--- src/rtl/pipe_hazard_ctrl.sv ---
`default_nettype none
// ============================================================================
// Module      : pipe_hazard_ctrl
// Description : Hazard, forwarding and flush controller for a 5-stage MIPS
//               pipeline. Keeps shadow EX/MEM/WB metadata and derives PC and
//               IF/ID enables, ID/EX bubbles, stage flushes, EX operand
//               forwarding selects and stall/flush event counters.
// Revision    : 1.0 - initial release
// ============================================================================
module pipe_hazard_ctrl #(
  parameter int REG_AW   = 5,   // register address width
  parameter int FWD_EN   = 1,   // 1: forwarding + load-use interlock, 0: full RAW interlock
  parameter int BR_STAGE = 3,   // 2: branch resolves in EX, 3: in MEM (other values illegal)
  parameter int CNT_W    = 32   // performance counter width
) (
  input  logic              CLOCK_IN,
  input  logic              RESET_N,
  input  logic              id_valid,
  input  logic [REG_AW-1:0] id_rs,
  input  logic [REG_AW-1:0] id_rt,
  input  logic              id_rs_used,
  input  logic              id_rt_used,
  input  logic [REG_AW-1:0] id_dst,
  input  logic              id_regwrite,
  input  logic              id_memread,
  input  logic              br_taken,
  input  logic              cnt_clr,
  output logic              pc_en,
  output logic              if_id_en,
  output logic              id_ex_bubble,
  output logic              flush_if_id,
  output logic              flush_id_ex,
  output logic              flush_ex_mem,
  output logic [1:0]        fwd_a,
  output logic [1:0]        fwd_b,
  output logic [CNT_W-1:0]  stall_cnt,
  output logic [CNT_W-1:0]  flush_cnt
);

  localparam logic [CNT_W-1:0] c_cnt_max = {CNT_W{1'b1}};
  localparam logic [CNT_W-1:0] c_cnt_one = {{(CNT_W-1){1'b0}}, 1'b1};

  typedef struct packed {
    logic              v;
    logic [REG_AW-1:0] dst;
    logic              rw;
    logic              mr;
    logic [REG_AW-1:0] rs;
    logic [REG_AW-1:0] rt;
    logic              rs_u;
    logic              rt_u;
  } shadow_t;

  shadow_t          r_ex, r_mem, r_wb;
  shadow_t          w_id;
  logic             w_ex_wr, w_mem_wr, w_wb_wr;
  logic             w_hazard, w_flush, w_flush_em, w_stall;
  logic [1:0]       w_fwd_a, w_fwd_b;
  logic [CNT_W-1:0] r_stall_cnt, r_flush_cnt;
  logic             w_unused;

  // A used source register that equals the destination of a live writer.
  function automatic logic f_hit(input logic used, input logic [REG_AW-1:0] src,
                                 input logic wr, input logic [REG_AW-1:0] dst);
    return used && wr && (src == dst);
  endfunction

  // EX operand select: the younger producer (MEM) wins over WB.
  function automatic logic [1:0] f_fwd_sel(input logic used, input logic [REG_AW-1:0] src,
                                           input logic mem_wr, input logic [REG_AW-1:0] mem_dst,
                                           input logic wb_wr, input logic [REG_AW-1:0] wb_dst);
    if (f_hit(used, src, mem_wr, mem_dst)) return 2'b01;
    if (f_hit(used, src, wb_wr, wb_dst))   return 2'b10;
    return 2'b00;
  endfunction

  assign w_id = '{v: id_valid, dst: id_dst, rw: id_regwrite, mr: id_memread,
                  rs: id_rs, rt: id_rt, rs_u: id_rs_used, rt_u: id_rt_used};

  // Register 0 is hard-wired, so a write to it is never a real producer.
  assign w_ex_wr  = r_ex.v  & r_ex.rw  & (r_ex.dst  != '0);
  assign w_mem_wr = r_mem.v & r_mem.rw & (r_mem.dst != '0);
  assign w_wb_wr  = r_wb.v  & r_wb.rw  & (r_wb.dst  != '0);

  generate
    if (FWD_EN != 0) begin : g_fwd
      logic w_rs_ex, w_rt_ex;
      assign w_rs_ex  = id_valid & f_hit(id_rs_used, id_rs, w_ex_wr, r_ex.dst);
      assign w_rt_ex  = id_valid & f_hit(id_rt_used, id_rt, w_ex_wr, r_ex.dst);
      // Only a load directly ahead cannot be bypassed: one bubble.
      assign w_hazard = (w_rs_ex | w_rt_ex) & r_ex.mr;
      assign w_fwd_a  = f_fwd_sel(r_ex.v & r_ex.rs_u, r_ex.rs, w_mem_wr, r_mem.dst, w_wb_wr, r_wb.dst);
      assign w_fwd_b  = f_fwd_sel(r_ex.v & r_ex.rt_u, r_ex.rt, w_mem_wr, r_mem.dst, w_wb_wr, r_wb.dst);
    end else begin : g_nofwd
      logic [5:0] w_hits;
      assign w_hits = {f_hit(id_rs_used, id_rs, w_ex_wr,  r_ex.dst),
                       f_hit(id_rt_used, id_rt, w_ex_wr,  r_ex.dst),
                       f_hit(id_rs_used, id_rs, w_mem_wr, r_mem.dst),
                       f_hit(id_rt_used, id_rt, w_mem_wr, r_mem.dst),
                       f_hit(id_rs_used, id_rs, w_wb_wr,  r_wb.dst),
                       f_hit(id_rt_used, id_rt, w_wb_wr,  r_wb.dst)};
      // Without bypass paths the consumer waits until the producer retires.
      assign w_hazard = id_valid & (|w_hits);
      assign w_fwd_a  = 2'b00;
      assign w_fwd_b  = 2'b00;
    end

    if (BR_STAGE == 2) begin : g_br_ex
      assign w_flush    = br_taken & r_ex.v;
      assign w_flush_em = 1'b0;
    end else begin : g_br_mem
      assign w_flush    = br_taken & r_mem.v;
      assign w_flush_em = w_flush;
    end
  endgenerate

  // A taken branch squashes the stalled instruction anyway, so it wins.
  assign w_stall = w_hazard & ~w_flush;

  assign pc_en        = ~w_stall;
  assign if_id_en     = ~w_stall;
  assign id_ex_bubble = w_stall;
  assign flush_if_id  = w_flush;
  assign flush_id_ex  = w_flush;
  assign flush_ex_mem = w_flush_em;
  assign fwd_a        = w_fwd_a;
  assign fwd_b        = w_fwd_b;
  assign stall_cnt    = r_stall_cnt;
  assign flush_cnt    = r_flush_cnt;

  // Source fields of older stages are carried for completeness only.
  assign w_unused = ^{r_ex.rs, r_ex.rt, r_ex.rs_u, r_ex.rt_u,
                      r_mem.mr, r_mem.rs, r_mem.rt, r_mem.rs_u, r_mem.rt_u,
                      r_wb.mr, r_wb.rs, r_wb.rt, r_wb.rs_u, r_wb.rt_u};

  // Shadow pipeline advance; bubbles and flushed slots enter as all-zero.
  always_ff @(posedge CLOCK_IN or negedge RESET_N) begin
    if (!RESET_N) begin
      r_ex  <= '0;
      r_mem <= '0;
      r_wb  <= '0;
    end else begin
      r_wb  <= r_mem;
      r_mem <= w_flush_em ? '0 : r_ex;
      r_ex  <= (w_stall | w_flush) ? '0 : w_id;
    end
  end

  // Saturating event counters; clear beats increment.
  always_ff @(posedge CLOCK_IN or negedge RESET_N) begin
    if (!RESET_N) begin
      r_stall_cnt <= '0;
      r_flush_cnt <= '0;
    end else if (cnt_clr) begin
      r_stall_cnt <= '0;
      r_flush_cnt <= '0;
    end else begin
      if (w_stall && (r_stall_cnt != c_cnt_max)) r_stall_cnt <= r_stall_cnt + c_cnt_one;
      if (w_flush && (r_flush_cnt != c_cnt_max)) r_flush_cnt <= r_flush_cnt + c_cnt_one;
    end
  end

endmodule
`default_nettype wire

--- config.mk ---
export PLATFORM = ihp-sg13g2
export DESIGN_NAME = pipe_hazard_ctrl
export DESIGN_NICKNAME = d
export VERILOG_FILES = /design/src/rtl/pipe_hazard_ctrl.sv
export SDC_FILE = /design/constraint.sdc
export NUM_CORES = 1
export LEC_CHECK = 0
export BUFFER_PORTS_ARGS = -buffer_cell sg13g2_buf_2
export CAP_MARGIN = 0
export CORE_AREA = 20 20 132 190
export DETAILED_ROUTE_END_ITERATION = 8
export DIE_AREA = 0 0 152 210
export PLACE_DENSITY = 0.83
export SYNTH_ARGS = -nofsm -noshare
export SYNTH_HDL_FRONTEND = slang
export SYNTH_SLANG_ARGS = --single-unit
--- constraint.sdc ---
create_clock -name CLOCK_IN -period 1.46 [get_ports CLOCK_IN]
set_clock_uncertainty 0.05 [all_clocks]
set_input_delay 0.073 -clock CLOCK_IN [delete_from_list [all_inputs] [get_ports CLOCK_IN]]
set_output_delay 0.073 -clock CLOCK_IN [all_outputs]
set_load 0.03 [all_outputs]
# [Yosys cells after proc, flatten, opt, wreduce, memory -nomap -nowiden]
# Index checks and enable logic that the tools add are counted.
[totals] regBits=98 input_bits=24 output_inout_bits=74
[op_classes] add_sub_neg=2 eq_ne=8 n_mux=20 bitwise_logic=17 n_reduce_logical=19
[op_table] operator="$mux W32" n=4
[op_table] operator="$add A32 B1 Y32 const B" n=2
[op_table] operator="$ne A32 B32 Y1 const B" n=2
[op_table] operator="$mux W20" n=2
[op_table] operator="$eq A5 B5 Y1" n=6
[op_table] operator="$mux W2" n=8
[op_table] operator="$reduce_bool A5 Y1" n=3
[op_table] operator="$logic_and A1 B1 Y1" n=14
[op_table] operator="$and A1 B1 Y1" n=13
[op_table] operator="$mux W1" n=6
[op_table] operator="$reduce_bool A2 Y1" n=2
[op_table] operator="$not A1 Y1" n=2
[op_table] operator="$or A1 B1 Y1" n=2

# [Longest topological paths before layout]
# Gate-level depths: netlist of the first run.
[depth] depth_word=11 depth_mapped=9 mapped_depth_nobuf=7

# [Least setup slack after synthesis of the first run]
# OpenSTA, ideal clock, no wires.
[synth_path] path_type="register -> register" start="register r_stall_cnt[1] (netlist: stall_cnt[1])" end="register r_stall_cnt[24] (netlist: stall_cnt[24])" setup_time_ns=0.118 arrival_time_ns=1.397 t_required_ns=1.292 path_slack_ns=-0.105 stages_incl_launch_ff=8 path_buffers=1 cell_sequence="dfrbpq_1 -> and4_2 -> and4_1 -> buf_8 -> nand4_1 -> nor3_2 -> nand4_1 -> mux2_1"
[synth_between] elab_chain_len=3 elab_cells_between_ends=6 cone_classes="add/sub: 1; eq/ne: 1; mux: 2; reduce/logical: 2"
[synth_rtl] item="start: declaration" line="59" source="logic [CNT_W-1:0] r_stall_cnt, r_flush_cnt;"
[synth_rtl] item="start signal: assignment" line="158" source="if (w_stall && (r_stall_cnt != c_cnt_max)) r_stall_cnt <= r_stall_cnt + c_cnt_one;"
[synth_rtl] item="$add A32 B1 Y32 or $ne A32 B32 Y1 (tied branches)" line="158"
[synth_rtl] item="$mux W32 or $logic_and A1 B1 Y1 (tied branches)" line="158"
[synth_rtl] item="$mux W32 or $reduce_bool A2 Y1 (tied branches)"
# Parallel ways exist; a longest one is shown, timed or not. The select of a mux whose other input is x is not followed.
# A chain may end at the register's enable or synchronous reset.

# [Worst setup path after layout of the first run]
[layout_path] start="register r_stall_cnt[15] (netlist: stall_cnt[15])" end="register r_stall_cnt[24] (netlist: stall_cnt[24])"
# Same word-level chain as after synthesis.

==> flow_summary_export.csv, run 1 <==
group,metric,value,unit
clocking,cts-buffers-inserted,17,
critical_path,critPathLaunchType,"flop",
synthesis,synth_seq_cells,98,
global_route,antenna_found_initial,0,
clocking,clk_latency,0.30,ns
floorplanning,fp.dieH,210,um
place,dp_hpwl,15.2,mm
timing,maxSlewViolCount,0,
synthesis,synthMuxAreaShare,2.99,%
critical_path,critPathKind,"flop to flop",
final_layout,diodes,0,
timing,holdWs,0.122,ns
clocking,path_clk_slew,0.03,ns
global_route,grt_pass1_vias,4480,
synthesis,ys_seq_area_share,52.7,%
worst_hold_path,hp-class,"input port to async pin",
drt,vias,4599,
clocking,clock_path_buffers,2,
synthesis,synth_warnings,1,
critical_path,end_kind,"flop",
floorplanning,die_area,31900,sq um
drt,postRouteAntennaNets,0,
drt,dr.pass1.iters,5,
synthesis,synth_compound_area_share,1.71,%
synthesis,syn_avg_cell_area,18.0,sq um
job,drv_cap,0,
timing,fin_crit_sh,102,%
global_route,grt_overflow,0,
synthesis,synth_comb_area_leader,"simple AND/OR/NAND/NOR gates",
synthesis,synthXorXnorAreaFrac,10.4,%
synthesis,synth_area,9100,sq um
clocking,cts-htree-levels,4,
final_layout,final_area,12400,sq um
pwr,peakVddDrop,5.73,mV
timing,slew-limit-headroom,90.4,%
synthesis,synth_top_area_share,52.7,%
timing,setup_violations,7,
drt,wl_metal4,1.09,mm
clocking,clockRootBuffer,"buf_8",
run_status,status,"finished with violations",
floorplanning,well_tap_count,0,
drt,wirelength,21.0,mm
place,gp_congestion,0.565,
pwr,p_leak,477,nW
drt,drt_iter0_drc,331,
floorplanning,io_pins,98,
critical_path,cp_data_required_time,1.59,ns
place,port_buffers,97,
final_layout,fin_util,66.7,%
global_route,grtUsageTotal,8.67,%
global_route,grt_max_degree,17,
pwr,power,6.59,mW
timing,rsz0062_at_grt,"yes",
pwr,power.density,531,nW/um^2
drt,via_per_inst,6.00,
synthesis,netlist_instances,505,
timing,worst_slack,-0.0342,ns
timing,drv_fanout,1,
floorplanning,core-area,18600,sq um
drt,wl_metal3,7.47,mm
synthesis,yosys.area_share.simple,28.5,%
final_layout,layout-drive-gt1-share,28.2,%
run_status,failed_checks,"max-fanout violations, negative setup slack",
timing,fmax,669,MHz
timing,final_hold_viol_count,0,
drt,wl_metal2,12.4,mm
critical_path,path_max_fanout,7,
global_route,grt_pass1_wl,31.2,mm
final_layout,fin_nets,778,
synthesis,synth_cell_types,33,
synthesis,syn-num-nets,529,
synthesis,ys.flop_type,"dfrbpq_1",
floorplanning,start_util,48.9,%
critical_path,cp_data_arrival_time,1.62,ns
final_layout,syn_to_final_growth,36.3,%
timing,period_minus_slack,1.49,ns
clocking,cts_tree,"done",
floorplanning,row_count,44,
place,placed_cell_area,10600,sq um
floorplanning,die_w,152,um
final_layout,nFillCells,869,
clocking,clock-sinks,98,
drt,drc,0,
timing,tightestPinTransition,0.240,ns
drt,wl_per_cell,27.4,um
synthesis,yosys.area.top_type,"dfrbpq_1",
synthesis,synth_area_leaders,"dfrbpq_1 (53%), xnor2_1 (7.2%), nor2_1 (4.7%)",
==> power by group <==
part	total [mW]	switching [mW]	internal [mW]
Combinational	0.324	0.172	0.152
Clock	2.51	0.830	1.68
Sequential	3.76	0.0459	3.71
==> layout by cell type, fill, tap and decap left out, drive strengths merged, types with 21 or more instances in the layout <==
master	count
buf	257
dfrbpq	98
nor2	60
xnor2	45
and2	36
inv	27
nand2	26
nor4	25
nand4	23
nor3	23
dlygate4sd3	21
==> logic make-up (layout without fill, tap and decap cells) <==
| logic type | after synthesis | after routing |
|---|---|---|
| buffers and inverters | 43 | 305 |
| and+or+nand+nor | 268 | 268 |
| AOI/OAI and AO/OA | 16 | 16 |
| muxes | 15 | 15 |
| DFF | 98 | 98 |
| xor gates and xnor gates | 65 | 65 |
==> critical path: stages, from the launching register on <==
cell	delay, ns
dfrbpq_1	0.18
and4_1	0.23
and2_1	0.13
nand4_1	0.21
nor3_2	0.16
buf_8	0.11
nand4_1	0.13
mux2_1	0.16
==> area by class of cell <==
cell class,instances,area [sq um],share of cell area [%]
clock buffer,18,757,6.10
clock inverter,14,76.2,0.614
inverter,13,76.2,0.614
multi-input combinational,364,4260,34.3
sequential,98,4850,39.1
timing repair buffer,260,2390,19.3
==> stage by stage <==
| stage | worst slack, ns | TNS, ns | std cells |
|---|---|---|---|
| 2_1_floorplan | -0.0443 | -0.111 | 505 |
| 3_3_place_gp | -0.0274 | -0.0274 | 677 |
| 3_5_place_dp | -0.0466 | -0.142 | 677 |
| 4_1_cts | -0.0483 | -0.108 | 749 |
| 5_1_grt | -0.118 | -2.33 | 767 |
| 6_report | -0.0342 | -0.0967 | 767 |
==> flip-flops by register name (all words and copies together), names as in the netlist <==
register,count
flush_cnt,32
stall_cnt,32
r_ex,20
r_mem,7
r_wb,7
==> synthesized netlist by cell type (3+ instances only) <==
cell type  number
nand2b_1        4
buf_2           8
nor3_2          4
and4_1         12
nand2_1        26
nor3_1         19
or2_1           5
a21oi_1        10
nand3_1        17
nand4_1        23
nor4_2          4
o21ai_1         3
mux2_1         15
inv_1          13
xnor2_1        45
and3_1          6
or3_1           3
nor2_1         59
nor4_1         21
and2_1         36
nor2b_1        17
buf_1          19
xor2_1         20
or4_1           7
dfrbpq_1       98
==> final timing paths <==
path / startpoint / end / slack, ns / cells past startpoint
worst max-delay path: stall_cnt[15]$_DFFE_PN0P_ / stall_cnt[24]$_DFFE_PN0P_ / -0.03 / 7
worst min-delay path: RESET_N / r_mem[18]$_DFF_PN0_ / 0.12 / 2
worst max register to register: stall_cnt[15]$_DFFE_PN0P_ / stall_cnt[24]$_DFFE_PN0P_ / -0.03 / 7
worst min register to register: r_mem[13]$_DFF_PN0_ / r_wb[13]$_DFF_PN0_ / 0.16 / 0
max in group asynchronous: RESET_N / r_ex[18]$_DFF_PN0_ / 0.90 / 3
min in group CLOCK_IN: r_mem[13]$_DFF_PN0_ / r_wb[13]$_DFF_PN0_ / 0.16 / 0
==> layer usage <==
metal	GRT usage [%]	part of all wire (%)	up-vias
Metal5	0	0.17	-
Metal2	24.9	59	2090
Metal1	-	-	2327
Metal3	11.0	36	178
Metal4	0.643	5.2	4
==> repair_timing <==
action,4_1_cts,5_1_grt
endpoints found under the hold margin,22,0
endpoints found under the setup margin,36,68
pin swaps,16,40
resized for setup,21,50
hold buffers,21,0
setup buffers,19,25
(Power assumes the default switching activity.)
==> inputs of run 2 (changes only) <==
==> constraint.sdc (replaced) <==
create_clock -name CLOCK_IN -period 1.46 [get_ports CLOCK_IN]
set_clock_uncertainty 0.05 [all_clocks]
set_input_delay 0.146 -clock CLOCK_IN [delete_from_list [all_inputs] [get_ports CLOCK_IN]]
set_output_delay 0.146 -clock CLOCK_IN [all_outputs]
set_load 0.03 [all_outputs]
==> run 2 against run 1 <==
Net effect:
- the flow still finishes with violations (max-fanout violations, negative setup slack)
- design area grew 1.0%
- clock power is essentially flat
- die area is the same
- fmax shrank 9.2%
- core utilization grew 0.68 points
- hold slack lost 0.069 ns
- highest routed layer is now Metal4
- sequential power is essentially flat
- final cell count shrank 1.2%
==> flow_summary_export.csv, run 2 (synthesized netlist as in run 1, its figures left out) <==
group,metric,value,unit
timing,fin_crit_sh,113,%
final_layout,layout-drive-gt1-share,28.2,%
floorplanning,die_w,152,um
drt,postRouteAntennaNets,0,
clocking,clk_latency,0.30,ns
drt,dr.pass1.iters,5,
clocking,cts_tree,"done",
drt,via_per_inst,6.03,
final_layout,diodes,0,
pwr,p_leak,481,nW
drt,wirelength,20.7,mm
drt,wl_per_cell,27.3,um
global_route,grt_pass1_wl,31.2,mm
worst_hold_path,hp-class,"input port to async pin",
critical_path,path_cells,"buf_8 -> xor2_1 -> nor4_2 -> a22oi_1 -> buf_4 -> nor2_2 -> inv_4 -> buf_8 -> buf_16 -> buf_16",
floorplanning,well_tap_count,0,
final_layout,fin_nets,770,
job,drv_cap,0,
floorplanning,core-area,18600,sq um
run_status,failed_checks,"max-fanout violations, negative setup slack",
clocking,path_clk_slew,0.03,ns
clocking,cts-buffers-inserted,17,
clocking,clock_path_buffers,2,
global_route,grt_max_degree,17,
global_route,grtUsageTotal,8.65,%
final_layout,final_cell_mix,"buf_1 (107), buf_2 (106), dfrbpq_1 (71)",
place,gp_congestion,0.563,
final_layout,syn_to_final_growth,37.7,%
timing,tightestPinTransition,0.295,ns
global_route,grt_overflow,0,
clocking,clockRootBuffer,"buf_8",
timing,slew-limit-headroom,88.2,%
place,port_buffers,97,
timing,period_minus_slack,1.65,ns
timing,fmax,608,MHz
final_layout,fin_util,67.4,%
floorplanning,fp.dieH,210,um
critical_path,slowest_delay,0.20,ns
place,place_ws,-0.180,ns
critical_path,path_delay_family,"buffers and inverters",
critical_path,path_buf_inv,6,
floorplanning,io_pins,98,
critical_path,cp_data_arrival_time,1.45,ns
timing,rsz0062_at_grt,"yes",
clocking,clock-sinks,98,
drt,drc,0,
place,dp_hpwl,15.0,mm
timing,setup_violations,55,
pwr,power.density,526,nW/um^2
floorplanning,die_area,31900,sq um
pwr,peakVddDrop,39.5,mV
clocking,cts-htree-levels,4,
critical_path,slowest_stage,"dfrbpq_2",
timing,worst_slack,-0.186,ns
global_route,grt_pass1_vias,4465,
global_route,antenna_found_initial,0,
timing,drv_fanout,1,
timing,final_hold_viol_count,0,
critical_path,path_max_fanout,4,
run_status,status,"finished with violations",
drt,vias,4573,
timing,maxSlewViolCount,0,
floorplanning,row_count,44,
critical_path,cp_data_required_time,1.26,ns
critical_path,end_kind,"output pin",
floorplanning,start_util,48.9,%
final_layout,final_common_cell,"buf_1",
critical_path,critPathLaunchType,"flop",
drt,drt_iter0_drc,241,
critical_path,critPathKind,"flop to output pin",
[run 2: cell types whose count changed in the layout (fill, tap and decap cells not counted), moves of 2 or more]
cell     delta
nor3_1      +2
nand2_1     +3
nor3_2      -2
buf_16      +4
buf_1      -12
buf_2       -6
buf_8       +5
nand2_2     -3
[run 2: path summary, 6_finish.rpt]
path,from,end,slack (ns),cells past startpoint
worst max-delay path,r_ex[14]$_DFF_PN0_,if_id_en,-0.19,10
worst max register to register,r_ex[14]$_DFF_PN0_,stall_cnt[24]$_DFFE_PN0P_,-0.18,11
worst min register to register,r_mem[13]$_DFF_PN0_,r_wb[13]$_DFF_PN0_,0.16,0
min in group CLOCK_IN,r_mem[13]$_DFF_PN0_,r_wb[13]$_DFF_PN0_,0.16,0
worst min-delay path,RESET_N,flush_cnt[0]$_DFFE_PN0P_,0.05,1
max in group asynchronous,RESET_N,flush_cnt[12]$_DFFE_PN0P_,0.78,3
[run 2: final cells by class]
type,count,area [sq um]
fillers,833,6060
clock inverters,14,76.2
multi-input cells,364,4230
flip-flops and latches,98,4850
repair buffers,252,2560
clock buffers,17,749
inverters,13,76.2
[run 2: worst register-to-register path: cells and delay by family (launching register included)]
| kind | cells | stage delay, ns |
|---|---|---|
| xor gates and xnor gates | 1 | 0.11 |
| AOI/OAI and AO/OA | 1 | 0.13 |
| DFF | 1 | 0.20 |
| and+or+nand+nor | 3 | 0.41 |
| muxes | 1 | 0.17 |
| buffers and inverters | 5 | 0.46 |
[run 2: where the power goes]
part	total [mW]	switching (mW)	internal, mW
combinational	0.341	0.170	0.171
sequential	3.76	0.0469	3.72
clock	2.49	0.817	1.67
[run 2: routing by layer]
layer / wire length [um] / GRT usage (%) / up-vias / share of wire (%)
Metal3: 7670 / 11.5 / 131 / 37
Metal1: - / - / 2316 / -
Metal4: 800 / 0.486 / 0 / 3.9
Metal5: 0 / 0 / - / 0
Metal2: 12200 / 24.2 / 2126 / 59
[run 2: stage by stage]
step           instance area [sq um]  std cells  TNS [ns]  power, mW  hold WS [ns]
2_1_floorplan                   9170        505    -0.111       3.91         0.143
3_3_place_gp                   10500        669   -0.0774       4.03         0.149
3_5_place_dp                   10600        671     -2.66       4.04         0.155
4_1_cts                        12100        729     -2.91       6.57        0.0396
5_1_grt                        12500        758     -9.29       6.75        0.0497
6_report                       12500        758     -5.53       6.59        0.0530
[run 2: repair_timing]
item | in CTS | in global routing
pin swaps | 14 | 32
setup buffers | 7 | 30
resized for setup | 36 | 42
hold buffers | 21 | 0
setup endpoints to repair | 46 | 84
cloned | 0 | 0
hold endpoints to repair | 21 | 0
